File: src/rtl/vend_fsm_param.sv
// Parametrised vending FSM: accumulates quarter-unit credit, vends at PRICE_Q, returns paced change.
// Define VEND_REFUND_EN to add the cancel input, which refunds collected credit as change.
module vend_fsm_param #(
  parameter int unsigned PRICE_Q   = 5,
  parameter int unsigned PULSE_GAP = 0,
  localparam int unsigned CW       = $clog2(PRICE_Q + 4) + 1
) (
  input  logic          CLK,
  input  logic          RES,
  input  logic          quarter,
  input  logic          halfDollar,
  input  logic          dollar,
`ifdef VEND_REFUND_EN
  input  logic          cancel,
`endif
  output logic          guffin,
  output logic          ret_half,
  output logic          ret_quarter,
  output logic          coin_reject,
  output logic [1:0]    state,
  output logic [CW-1:0] credit,
  output logic [CW-1:0] change
);

  typedef enum logic [1:0] {
    StIdle    = 2'd0,
    StCollect = 2'd1,
    StVend    = 2'd2,
    StChange  = 2'd3
  } state_e;

  localparam logic [CW-1:0] Price   = CW'(PRICE_Q);
  localparam logic [7:0]    GapInit = 8'(PULSE_GAP);

  state_e        state_q, state_d;
  logic [CW-1:0] credit_q, credit_d;
  logic [CW-1:0] change_q, change_d;
  logic [CW-1:0] coin_val, new_credit;
  logic [7:0]    gap_q, gap_d;
  logic          reject_q, reject_d;
  logic          any_coin, valid_coin, do_cancel;

  always_comb begin
    any_coin   = quarter | halfDollar | dollar;
    valid_coin = $onehot({quarter, halfDollar, dollar});
    coin_val   = dollar ? CW'(4) : (halfDollar ? CW'(2) : CW'(1));
    new_credit = credit_q + coin_val;
`ifdef VEND_REFUND_EN
    do_cancel  = cancel & (state_q == StCollect);
`else
    do_cancel  = 1'b0;
`endif
  end

  always_comb begin
    state_d     = state_q;
    credit_d    = credit_q;
    change_d    = change_q;
    gap_d       = gap_q;
    reject_d    = any_coin & ~valid_coin;
    guffin      = 1'b0;
    ret_half    = 1'b0;
    ret_quarter = 1'b0;
    unique case (state_q)
      StIdle, StCollect: begin
        if (do_cancel) begin
          // Refund wins over a simultaneous coin, which is then bounced.
          change_d = credit_q;
          credit_d = '0;
          gap_d    = '0;
          state_d  = StChange;
          reject_d = any_coin;
        end else if (valid_coin) begin
          credit_d = new_credit;
          state_d  = (new_credit >= Price) ? StVend : StCollect;
        end
      end
      StVend: begin
        guffin   = 1'b1;
        change_d = credit_q - Price;
        credit_d = '0;
        gap_d    = '0;
        state_d  = (credit_q > Price) ? StChange : StIdle;
        reject_d = any_coin;
      end
      StChange: begin
        reject_d = any_coin;
        if (gap_q != '0) begin
          gap_d = gap_q - 8'd1;
        end else begin
          ret_half    = (change_q >= CW'(2));
          ret_quarter = (change_q == CW'(1));
          change_d    = change_q - (ret_half ? CW'(2) : CW'(1));
          if (change_d == '0) begin
            state_d = StIdle;
            gap_d   = '0;
          end else begin
            gap_d = GapInit;
          end
        end
      end
      default: ;
    endcase
  end

  always_ff @(posedge CLK) begin
    if (!RES) begin
      state_q  <= StIdle;
      credit_q <= '0;
      change_q <= '0;
      gap_q    <= '0;
      reject_q <= 1'b0;
    end else begin
      state_q  <= state_d;
      credit_q <= credit_d;
      change_q <= change_d;
      gap_q    <= gap_d;
      reject_q <= reject_d;
    end
  end

  assign state       = state_q;
  assign credit      = credit_q;
  assign change      = change_q;
  assign coin_reject = reject_q;

endmodule
File: config.mk
export PLATFORM = asap7
export DESIGN_NAME = vend_fsm_param
export DESIGN_NICKNAME = d
export VERILOG_FILES = /design/src/rtl/vend_fsm_param.sv
export SDC_FILE = /design/constraint.sdc
export NUM_CORES = 1
export LEC_CHECK = 0
export BUFFER_PORTS_ARGS = -buffer_cell BUFx2_ASAP7_75t_R
export CELL_PAD_IN_SITES_DETAIL_PLACEMENT = 1
export CELL_PAD_IN_SITES_GLOBAL_PLACEMENT = 1
export CORE_UTILIZATION = 45
export CORNER = WC
export CTS_CLUSTER_DIAMETER = 20
export DETAILED_ROUTE_END_ITERATION = 7
export GPL_TIMING_DRIVEN = 0
export PLACE_DENSITY_LB_ADDON = 0.12
export SETUP_SLACK_MARGIN = 15.0
export SLEW_MARGIN = 40
export SYNTH_ARGS = -nofsm -noshare
export SYNTH_HDL_FRONTEND = slang
export SYNTH_SLANG_ARGS = --single-unit
File: constraint.sdc
# times in ps, capacitances in fF
create_clock -name CLK -period 510 [get_ports CLK]
set_clock_uncertainty 20 [all_clocks]
set_input_delay 102 -clock CLK [delete_from_list [all_inputs] [get_ports CLK]]
set_output_delay 102 -clock CLK [all_outputs]
set_load 1 [all_outputs]
# Word level (Yosys, flattened, before mapping)
# Index checks and enable logic that the tools add are counted.
totals:
  output_inout_bits: 16
  elab_cells: 57
  input_bits: 5
  register_bits: 21
classes:
  bitwise: 5
  muxes: 21
  n_addsub: 6
  order_cmp: 3
  n_eq_ne: 8
  n_reduce_logical: 9
ops:
  columns: ["cell", "n"]
  rows:
  - ["$pmux W5 S2", 2]
  - ["$pmux W8 S2", 1]
  - ["$mux W2", 7]
  - ["$mux W5", 2]
  - ["$mux W8", 1]
  - ["$reduce_bool A8 Y1", 1]
  - ["$sub A8 B1 Y8 const B", 1]
  - ["$ne A2 B2 Y1 const B", 3]
  - ["$pmux W2 S3", 1]
  - ["$add A5 B3 Y5", 1]
  - ["$eq A5 B1 Y1 const B", 1]
  - ["$ge A5 B2 Y1 const B", 1]
  - ["$ge A5 B3 Y1 const B", 1]
  - ["$gt A5 B3 Y1 const B", 1]
  - ["$logic_not A5 Y1", 1]
  - ["$mux W1", 5]
  - ["$sub A5 B2 Y5", 1]
  - ["$sub A5 B3 Y5 const B", 1]
  - ["$eq A2 B1 Y1 const B", 2]
  - ["$eq A2 B2 Y1 const B", 2]
  - ["$reduce_and A2 Y1", 2]
  - ["$reduce_or A2 Y1", 2]
  - ["$mux W3", 1]
  - ["$reduce_and A3 Y1", 1]
  - ["8 further kinds", 10]

# Depth between registers and ports, before layout
# Gate-level depths: netlist of run 1.
logic_depth:
  word_depth: 7
  ltp_mapped: 6
  depth_no_buf: 6

# Worst setup path after synthesis of run 1
# No wires, ideal clock.
synth_path:
  path_kind: "input to register"
  startpoint: "in dollar"
  endpoint: "reg credit_q[4] (netlist: credit[4])"
  path_stages: 6
  required_ps: 461.2
  arrival_ps: 340.6
  setup_slack_ps: 120.6
  n_path_buf: 1
  setup_time_ps: 28.8
  path_cell_list: "BUFx6f > INVx1 > AND3x4 > OA21x2 > AND4x1 > OA31x2"
synth_via:
  elab_chain_len: 5
  word_cells_on_any_way: 9
  classes_between: "add/sub (3); eq/ne (2); mux (3); reduce/logical (1)"
synth_lines:
  columns: ["item", "line_no", "text"]
  rows:
  - ["from (decl)", "12", "input logic dollar,"]
  - ["$add A1 B1 Y2 (not written as such)", "45", "valid_coin = $onehot({quarter, halfDollar, dollar});"]
  - ["$add A2 B1 Y2 (not written as such)", "45", null]
  - ["$eq A2 B1 Y1", "45", null]
  - ["$ne A2 B2 Y1 (no source line)", null, null]
  - ["$reduce_and A2 Y1 (no source line)", null, null]
  - ["to (signal assigned)", "115", "credit_q <= credit_d;"]
  - ["to (decl)", "36", "logic [CW-1:0] credit_q, credit_d;"]
# Several ways; a longest one is shown, not always the timed one. The select of a mux whose other input is x is not followed.
# A chain may end at the register's enable or synchronous reset.

# Final worst setup path of run 1
layout_path:
  startpoint: "reg gap_q[2]"
  endpoint: "out ret_quarter"
layout_via:
  elab_chain_len: 3
layout_lines:
  columns: ["item", "line_no", "text"]
  rows:
  - ["from (decl)", "39", "logic [7:0] gap_q, gap_d;"]
  - ["from (signal assigned)", "117", "gap_q <= gap_d;"]
  - ["$reduce_bool A8 Y1", "88", "if (gap_q != '0) begin"]
  - ["$mux W1", "88", null]
  - ["$mux W1", "64", "unique case (state_q)"]
  - ["to (decl)", "18", "output logic ret_quarter,"]
# No other way between the ends.

==> flow_summary.rst, run 1 <==
.. list-table::
   :header-rows: 1

   * - Metric
     - Value
   * - Most common cell after layout, fill and taps aside
     - BUFx2
   * - Detailed-router iteration count before antenna repair
     - 2
   * - Reg2reg start
     - gap_q[0]
   * - Synth warnings
     - 1
   * - Starting density of the core
     - 0.472
   * - Initial DRC count
     - 13
   * - Detailed-placement wirelength estimate
     - 350 um
   * - CTS Buf Count
     - 3
   * - Worst Min Path Start
     - gap_q[7]
   * - Average wire length per cell after detail routing
     - 1.72 um
   * - Crit start category
     - register
   * - Most area-consuming cells after synthesis
     - DFFHQNx1, OA21x2, AND3x1, AO21x1, AND2x2
   * - Maximum fanout count along the critical path
     - 5
   * - Power Dens Cells
     - 3440 nW/um^2
   * - Share of cells above drive strength 1
     - 0.509
   * - Hold buffer count at cts
     - 0
   * - Proportion of netlist area held by the largest area contributor
     - 0.274
   * - Min-Delay Path Depth
     - 2
   * - Grt total ovfl
     - 0
   * - Synthesized area per cell
     - around 0.12 sq um
   * - Crit-path max cell delay
     - between 90 and 100 ps
   * - IO buf count
     - 18
   * - Maximum number of pins on one net before global-route repair
     - 13
   * - Num rows
     - 25
   * - Maximum number of buffers from clock root to sink
     - 2
   * - Worst reg2reg setup slack
     - 92 ps
   * - GR Util All Layers
     - 0.0723
   * - Critical path data arrival time
     - 365 ps
   * - Num Clock Sinks
     - 21
   * - Proportion of synthesized flip-flops having asynchronous set or reset
     - 0
   * - Dominant cell type by area after synthesis
     - DFFHQNx1
   * - Worst hold path endpoint
     - gap_q[7]
   * - Global placement routability congestion
     - 0.503
   * - Global-route wire length before repair
     - 750 um
   * - Main synth FF type
     - DFFHQNx1
   * - Number of library cell types mapped by synthesis
     - 30
   * - Kind of capture point of the worst setup path
     - output port
   * - H-Tree Level Count
     - 1
   * - Count of pins over their slew limit
     - 0
   * - Core Footprint
     - 47.4 sq um
   * - Outcome
     - completed
   * - Fraction of M4 tracks used by global routing
     - 0.0156
   * - Clock input transition at the sequential cells of the worst setup and hold paths
     - 64 ps
   * - Total power consumption of the routed design
     - 92.3 uW
   * - Endpoints failing setup
     - 0
   * - Setup repair after global routing missed its margin
     - no
   * - Total inserted antenna cells
     - 0
   * - Global Route M2 Usage
     - 0.149
   * - DRC viols
     - 0
   * - Achievable frequency
     - 2060 MHz
   * - Clock root buffer
     - BUFx2
   * - Number of storage elements in the synthesis netlist
     - 21
   * - Drt total wl
     - between 400 and 500 um
   * - Floorplan die height
     - approximately 9 um
   * - Final net count
     - roughly 230
   * - Post-layout min period
     - roughly 490 ps
   * - TritonCTS clock tree
     - built
   * - Post-DRT Antenna Nets
     - 0
   * - Setup ws final
     - around 23 ps
   * - Cells after Synth
     - 189
   * - Portion of the post-synthesis area used by sequential elements
     - 0.274
   * - Tightest slew margin relative to the limit
     - 0.680
   * - Final cycle utilization of the critical path
     - 0.954
   * - Clock latency on the worst-skew pair
     - 73 ps
   * - Number of global-route vias before repair
     - 1689
   * - Synthesis-to-finish area growth
     - 20.1%
   * - Fill cell total of the finished layout
     - 370
   * - Transition at the pin with the smallest max-transition slack
     - 102 ps
   * - Most frequent cells in the layout
     - BUFx2, OA21x2, AND3x1, DFFHQNx1, AO21x1
   * - Cell with the largest stage delay on the worst path
     - DFFHQNx1
   * - GR peak layer
     - M3
   * - VDD IR max
     - between 0.001 and 0.0015 V
   * - Hold WC Path Type
     - reg -> reg
   * - Critical-path cell list
     - AND5x2 -> AND2x4 -> AND5x1 -> BUFx2
   * - Nets in the synthesized netlist
     - a little under 200
   * - Synthesized area
     - 22.4 sq um
   * - R2r endpoint
     - gap_q[4]
   * - WP data required
     - 388 ps
   * - Class of the most critical setup path
     - reg -> out
   * - Setup Slack @ Placement
     - 81.2 ps
   * - Worst-case reg-to-reg path depth
     - 7
   * - Leakage
     - slightly above 400 nW
   * - Die X-Extent
     - 9.05 um
   * - Max-cap viol count
     - 0
   * - Routed vias
     - 1767
   * - Total Neg Setup Slack
     - 0 ps
   * - IO Count
     - 21
   * - Worst setup path startpoint
     - gap_q[2]
   * - Vias per std cell
     - 6.36
   * - M3 track utilization from global routing
     - 0.160
   * - Fin. Hold Viols
     - 0
   * - Area enclosed by the die boundary
     - 81.8 sq um
## worst max-delay path by stage
stage / slack [ps] / end / cells after the start
2_1_floorplan: 121 / credit[4] / 6
3_3_place_gp: 84 / ret_quarter / 4
3_5_place_dp: 81 / ret_quarter / 4
4_1_cts: 16 / ret_quarter / 3
5_1_grt: 15 / ret_quarter / 4
6_report: 23 / ret_quarter / 4
## per-stage QoR
| step | hold WS [ps] | instance area (sq um) | util | cells |
|---|---|---|---|---|
| 2_1_floorplan | 71.2 | 22.4 | - | 189 |
| 3_3_place_gp | 75.7 | 25.1 | 0.530 | 257 |
| 3_5_place_dp | 76.8 | 25.1 | 0.530 | 257 |
| 4_1_cts | 76.3 | 26.0 | 0.548 | 266 |
| 5_1_grt | 80.5 | 26.8 | 0.566 | 278 |
| 6_report | 76.3 | 26.8 | 0.566 | 278 |
## metal layers
layer,part of all wire,routed length [um]
M3,0.52,250
M5,0.029,14
M2,0.39,187
M4,0.052,25
M6,0,0
M7,0,0
## registers in the layout, summed over array words and instances (netlist names)
signal,count
state,2
credit,5
coin_reject,1
change,5
gap_q,8
## logic make-up after synthesis
logic type | share of synthesized area
AO/OA/AOI/OAI | 0.337
AND/OR/NAND/NOR | 0.246
buffers and inverters | 0.100
flip-flops | 0.274
XOR/XNOR | 0.0365
adder cells (fa/ha/maj) | 0.00587
## power by group
| part | switching [mW] | internal [mW] |
|---|---|---|
| Combinational | 0.0121 | 0.0137 |
| Clock | 0.0130 | 0.0112 |
| Sequential | 0.00158 | 0.0404 |
## cells in the mapped netlist, types with 4 or more instances
cell type and n:
OA21x2 27, AND3x1 21, DFFHQNx1 21, AO21x1 19
INVx1 18, AND2x2 11, BUFx2 8, AOI21x1 7
OA211x2 7, NOR2x1 6, OR3x1 5, INVx2 4
NAND2x1 4, OA31x2 4, OAI21x1 4
## what timing repair did
| item | 4_1_cts | 5_1_grt |
|---|---|---|
| setup buffers | 5 | 12 |
| pin swaps | 0 | 1 |
| endpoints found under the setup margin | 2 | 1 |
| resized for setup | 1 | 0 |
## worst max-delay path: cells and delay by family, from the launching register on
family | cells | cell delay [ps]
AND/OR/NAND/NOR | 3 | 161
buffers and inverters | 1 | 31
flip-flops | 1 | 98
## layout make-up
class,count,area (sq um),share of cell area
Tap cell,50,1.46,0.0543
Sequential cell,21,6.12,0.228
Inverter,22,1.02,0.0380
Clock buffer,4,0.423,0.0158
Timing Repair Buffer,35,2.55,0.0951
Buffer,13,1.22,0.0456
Multi-Input combinational cell,133,14.0,0.523
No activity file was read; power rests on OpenSTA's default activity.
==> run 2, diff against run 1 <==
--- a/config.mk
+++ b/config.mk
@@ -14,7 +14,7 @@
 export DETAILED_ROUTE_END_ITERATION = 7
 export GPL_TIMING_DRIVEN = 0
 export PLACE_DENSITY_LB_ADDON = 0.12
-export SETUP_SLACK_MARGIN = 15.0
+export SETUP_SLACK_MARGIN = 50.0
 export SLEW_MARGIN = 40
 export SYNTH_ARGS = -nofsm -noshare
 export SYNTH_HDL_FRONTEND = slang
==> run 2 against run 1 <==
  * Sequential cell count did not move
  * Largest cell class unchanged
  * Clock-buffer cell count stayed put
  * Register-to-register slack is essentially flat
  * First-iteration DRC count grew 31%
  * Die area did not move
  * Clock power about the same
  * Hold slack barely moved
==> flow_summary.rst, run 2 (synthesized netlist as in run 1, its figures left out) <==
.. list-table::
   :header-rows: 1

   * - Metric
     - Value
   * - Outcome
     - completed
   * - Critical path data arrival time
     - 356 ps (-9 ps)
   * - VDD IR max
     - 0.00109 V (+0.12%)
   * - Maximum number of buffers from clock root to sink
     - 2 (unchanged)
   * - Die X-Extent
     - 9.05 um (unchanged)
   * - Area enclosed by the die boundary
     - 81.8 sq um (unchanged)
   * - Clock latency on the worst-skew pair
     - 72 ps (about the same)
   * - Synthesis-to-finish area growth
     - 19.7%
   * - Initial DRC count
     - 17 (+4)
   * - Routed vias
     - 1734 (-1.9%)
   * - Number of flip-flops under the largest register name
     - 8 (unchanged)
   * - Global-route wire length before repair
     - 768 um (+2.4%)
   * - Most common cell after layout, fill and taps aside
     - BUFx2
   * - Starting density of the core
     - 0.472 (unchanged)
   * - Worst-case hold slack
     - 76.2 ps (-0.0374 ps)
   * - H-Tree Level Count
     - 1 (unchanged)
   * - Final net count
     - 230 (-1.7%)
   * - Post-layout min period
     - 478 ps (-8.98 ps)
   * - Transition at the pin with the smallest max-transition slack
     - 103 ps (+1.11 ps)
   * - DRC viols
     - 0 (unchanged)
   * - WP data required
     - 388 ps (about the same)
   * - TritonCTS clock tree
     - built
   * - Detail Route M4 WL
     - 27 um (+8.0%)
   * - Endpoints failing setup
     - 0 (unchanged)
   * - Num rows
     - 25 (unchanged)
   * - Post-DRT Antenna Nets
     - 0 (unchanged)
   * - Core Footprint
     - 47.4 sq um (unchanged)
   * - Floorplan die height
     - 9.05 um (unchanged)
   * - Number of global-route vias before repair
     - 1714 (+1.5%)
   * - Tightest slew margin relative to the limit
     - 0.677 (-0.00346)
   * - Average wire length per cell after detail routing
     - 1.74 um (+1.2%)
   * - Max-cap viol count
     - 0 (unchanged)
   * - Grt total ovfl
     - 0 (unchanged)
   * - IO buf count
     - 18 (unchanged)
   * - Detailed-placement wirelength estimate
     - 350 um (unchanged)
   * - Total Neg Setup Slack
     - 0 ps (unchanged)
   * - Cell with the largest stage delay on the worst path
     - DFFHQNx1
   * - GR Util All Layers
     - 0.0743 (+0.00201)
   * - Setup ws final
     - 32.4 ps (+8.98 ps)
   * - Crit start category
     - register
   * - Final cycle utilization of the critical path
     - 0.937 (-0.0176)
   * - Power Dens Cells
     - 3440 nW/um^2 (about the same)
   * - Share of cells above drive strength 1
     - 0.504 (-0.00431)
   * - IO Count
     - 21 (unchanged)
   * - Global placement routability congestion
     - 0.503 (unchanged)
   * - CTS Buf Count
     - 3 (unchanged)
   * - Routed M3 length
     - 252 um (+0.80%)
   * - Drt total wl
     - 477 um (-0.21%)
   * - Bufs and invs on worst path
     - 1 (unchanged)
   * - Wire length on M2
     - 184 um (-1.6%)
   * - Fin. Hold Viols
     - 0 (unchanged)
   * - Count of pins over their slew limit
     - 0 (unchanged)
   * - Register bank with the most flops
     - gap_q
   * - Hold buffer count at cts
     - 0 (unchanged)
   * - Maximum fanout count along the critical path
     - 3 (-2)
   * - Crit-path max cell delay
     - 98 ps (about the same)
   * - Setup Slack @ Placement
     - 81.2 ps (unchanged)
   * - Critical-path cell list
     - AND5x2 -> AND2x4 -> AND5x2 -> BUFx3
   * - Most frequent cells in the layout
     - BUFx2, OA21x2, AND3x1, DFFHQNx1, AO21x1
   * - Worst path top cell family by delay
     - simple AND/OR/NAND/NOR gates
   * - Hold WC Path Type
     - reg -> reg
   * - Kind of capture point of the worst setup path
     - output port
   * - Leakage
     - 404 nW (-0.57%)
   * - Achievable frequency
     - 2090 MHz (+1.9%)
   * - Vias per std cell
     - 6.33 (-0.43%)
   * - Clock root buffer
     - BUFx2
   * - Finished Layout Cells
     - 274 (-1.4%)
   * - Clock input transition at the sequential cells of the worst setup and hold paths
     - 62 ps (-2 ps)
   * - Maximum number of pins on one net before global-route repair
     - 13 (unchanged)
   * - Placed instance count
     - 257 (unchanged)
   * - Most repeated library cell on the critical path
     - AND5x2
   * - Num Clock Sinks
     - 21 (unchanged)
   * - Detailed-router iteration count before antenna repair
     - 3 (+1)
   * - Setup repair after global routing missed its margin
     - yes
   * - Class of the most critical setup path
     - reg -> out
   * - Total inserted antenna cells
     - 0 (unchanged)
[run 2: cell count changes in the layout (fill, tap and decap cells not counted), sizes merged]
cell | previous run | this run
BUF | 52 | 48
[run 2: path summary, 6_finish.rpt]
kind / start / to / slack [ps] / cells past startpoint
worst max register to register: gap_q[0] / gap_q[4] / 91 / 7
worst min-delay path: gap_q[7] / gap_q[7] / 76 / 2
worst max-delay path: gap_q[2] / ret_quarter / 32 / 4
worst min register to register: gap_q[7] / gap_q[7] / 76 / 2
[run 2: cell type report]
class	count	area, sq um
plain buffers	13	1.22
fillers	368	20.6
well taps	50	1.46
inverters	22	1.02
clock buffers	4	0.423
flip-flops and latches	21	6.12
repair buffers	31	2.29
multi-input cells	133	14.2
[run 2: worst register-to-register path, stage by stage (launching register included)]
cell and delay (ps):
DFFHQNx1 98, AND5x2 57, BUFx2 31, AOI21x1 53, AND3x1 55, OR2x2 31
OA211x2 40, BUFx6f 24
[run 2: per-stage QoR]
stage	util	area, sq um	power [mW]
3_5_place_dp	0.530	25.1	0.0689
2_1_floorplan	-	22.4	0.0646
3_3_place_gp	0.530	25.1	0.0685
6_report	0.565	26.8	0.0920
4_1_cts	0.562	26.6	0.0922
5_1_grt	0.565	26.8	0.0946
[run 2: per-layer routing]
layer,GRT usage,share of wire,vias to the layer above
M1,-,-,724
M7,0,0,-
M6,0,0,0
M2,0.152,0.39,947
M3,0.166,0.53,51
M5,0.0224,0.029,0
M4,0.0161,0.057,12
[run 2: power by group]
part           switching (mW)  total, mW  internal [mW]
clock                  0.0128     0.0241         0.0112
sequential            0.00121     0.0416         0.0403
combinational          0.0124     0.0263         0.0135
[run 2: repair_timing]
| action | CTS | global route |
|---|---|---|
| setup endpoints to repair | 2 | 2 |
| gates resized for setup | 4 | 0 |
| pin swaps | 1 | 0 |
| setup buffers | 11 | 2 |
==> run 3, diff against run 2 <==
==> constraint.sdc (replaced) <==
# times in ps, capacitances in fF
create_clock -name CLK -period 510 [get_ports CLK]
set_clock_uncertainty 20 [all_clocks]
set_input_delay 51 -clock CLK [delete_from_list [all_inputs] [get_ports CLK]]
set_output_delay 51 -clock CLK [all_outputs]
set_load 1 [all_outputs]
==> run 3 against run 2 <==
  * Critical endpoint unchanged
  * Non-clock buffer count is 8 lower
  * Cell area is 2.9% lower
  * Die area stayed put
  * Highest routed layer unchanged
  * Register-to-register slack better by 22 ps
==> flow_summary.rst, run 3 (synthesized netlist as in run 1, its figures left out) <==
.. list-table::
   :header-rows: 1

   * - Metric
     - Value
   * - Transition at the pin with the smallest max-transition slack
     - 102 ps (-1.33 ps)
   * - Most frequent cells in the layout
     - BUFx2, OA21x2, AND3x1, DFFHQNx1, AO21x1
   * - Achievable frequency
     - 2240 MHz (+7.1%)
   * - Sequential cell area
     - 6.12 sq um (unchanged)
   * - Most common cell after layout, fill and taps aside
     - BUFx2
   * - VDD IR max
     - 0.00108 V (-0.86%)
   * - Floorplan die height
     - 9.05 um (unchanged)
   * - Hold buffer count at cts
     - 0 (unchanged)
   * - Final cycle utilization of the critical path
     - 0.874 (-0.0623)
   * - WP data required
     - 439 ps (+51 ps)
   * - Setup ws final
     - 64.1 ps (+31.8 ps)
   * - Class of the most critical setup path
     - reg -> out
   * - GR Util All Layers
     - 0.0722 (-0.00211)
   * - Vias per std cell
     - 6.43 (+1.6%)
   * - DRC viols
     - 0 (unchanged)
   * - Register bank with the most flops
     - gap_q
   * - Maximum number of buffers from clock root to sink
     - 2 (unchanged)
   * - IO buf count
     - 18 (unchanged)
   * - Fill cell total of the finished layout
     - 356 (-3.3%)
   * - Global-route wire length before repair
     - 750 um (-2.3%)
   * - Critical path data arrival time
     - 375 ps (+19 ps)
   * - TritonCTS clock tree
     - built
   * - Global placement routability congestion
     - 0.503 (unchanged)
   * - Clock input transition at the sequential cells of the worst setup and hold paths
     - 62 ps (about the same)
   * - H-Tree Level Count
     - 1 (unchanged)
   * - Post-layout min period
     - 446 ps (-31.8 ps)
   * - Final non-filler cell area
     - 26.0 sq um (-2.9%)
   * - Setup Slack @ Placement
     - 105 ps (+23.5 ps)
   * - Max-cap viol count
     - 0 (unchanged)
   * - Starting density of the core
     - 0.472 (unchanged)
   * - Number of flip-flops under the largest register name
     - 8 (unchanged)
   * - Share of the core filled with cells in the final layout
     - 0.548 (-0.0166)
   * - Initial DRC count
     - 12 (-5)
   * - Power Dens Cells
     - 3510 nW/um^2 (+2.2%)
   * - Count of pins over their slew limit
     - 0 (unchanged)
   * - Maximum fanout count along the critical path
     - 6 (+3)
   * - Worst-case hold slack
     - 30.1 ps (-46.2 ps)
   * - Average wire length per cell after detail routing
     - 1.74 um (-0.23%)
   * - IO Count
     - 21 (unchanged)
   * - Routed vias
     - 1711 (-1.3%)
   * - Final net count
     - 222 (-3.5%)
   * - Post-DRT Antenna Nets
     - 0 (unchanged)
   * - Die X-Extent
     - 9.05 um (unchanged)
   * - Setup repair after global routing missed its margin
     - no
   * - CTS Buf Count
     - 3 (unchanged)
   * - Endpoints failing setup
     - 0 (unchanged)
   * - Total inserted antenna cells
     - 0 (unchanged)
   * - Tightest slew margin relative to the limit
     - 0.681 (+0.00414)
   * - Crit start category
     - register
   * - Area of the multi-input gates
     - 14.0 sq um (-1.2%)
   * - Outcome
     - completed
   * - Core Footprint
     - 47.4 sq um (unchanged)
   * - Detailed-placement wirelength estimate
     - 350 um (unchanged)
   * - Kind of capture point of the worst setup path
     - output port
   * - Drt total wl
     - 462 um (-3.1%)
   * - Total Neg Setup Slack
     - 0 ps (unchanged)
   * - Leakage
     - 389 nW (-3.7%)
   * - Placed Instance Area
     - 25.1 sq um (unchanged)
   * - Number of global-route vias before repair
     - 1685 (-1.7%)
   * - Share of cells above drive strength 1
     - 0.481 (-0.0230)
   * - Area enclosed by the die boundary
     - 81.8 sq um (unchanged)
   * - Hold WC Path Type
     - in -> reg
   * - Finished Layout Cells
     - 266 (-2.9%)
   * - Fin. Hold Viols
     - 0 (unchanged)
   * - Synthesis-to-finish area growth
     - 16.2%
   * - Clock root buffer
     - BUFx2
   * - Num rows
     - 25 (unchanged)
   * - Num Clock Sinks
     - 21 (unchanged)
   * - Maximum number of pins on one net before global-route repair
     - 13 (unchanged)
   * - Placed instance count
     - 257 (unchanged)
   * - Total power consumption of the routed design
     - 91.2 uW (-0.84%)
   * - Detailed-router iteration count before antenna repair
     - 2 (-1)
   * - Clock latency on the worst-skew pair
     - 72 ps (about the same)
   * - Grt total ovfl
     - 0 (unchanged)
==> run 3: changes by cell type in the layout (fill, tap and decap cells not counted), sizes merged <==
cell  delta
BUF      -8
==> run 3: report_power, final <==
group | switching, mW | leakage, nW | internal, mW
logic | 0.0117 | 328 | 0.0131
registers | 0.00168 | 54.0 | 0.0403
clock network | 0.0128 | 7.07 | 0.0112
==> run 3: what timing repair did <==
item	4_1_cts	5_1_grt
setup buffers	5	0
setup endpoints to repair	1	1
gates resized for setup	0	1
cloned	0	0
==> run 3: layout make-up <==
type | count | share of cell area
clock buffers | 4 | 0.0163
plain buffers | 13 | 0.0472
multi-input cells | 133 | 0.541
well taps | 50 | 0.0561
flip-flops and latches | 21 | 0.236
repair buffers | 23 | 0.0646
inverters | 22 | 0.0393
==> run 3: worst max-delay path: stages, from the launching register on <==
cell and delay [ps]:
DFFHQNx1 124, AND3x1 78, AND5x1 69, BUFx2 31
==> run 3: path summary, 6_finish.rpt <==
check / from / slack [ps] / depth (start not counted) / endpoint
setup / recovery: change[2] / 64 / 3 / ret_quarter
setup reg to reg: state[0] / 113 / 6 / gap_q[4]
hold / removal: RES / 30 / 3 / gap_q[7]
hold reg to reg: gap_q[7] / 76 / 2 / gap_q[7]
==> run 3: routing by layer <==
| metal | GRT usage | wire length (um) |
|---|---|---|
| M7 | 0 | 0 |
| M6 | 0 | 0 |
| M5 | 0.0224 | 14 |
| M4 | 0.0156 | 26 |
| M3 | 0.160 | 240 |
| M2 | 0.149 | 180 |
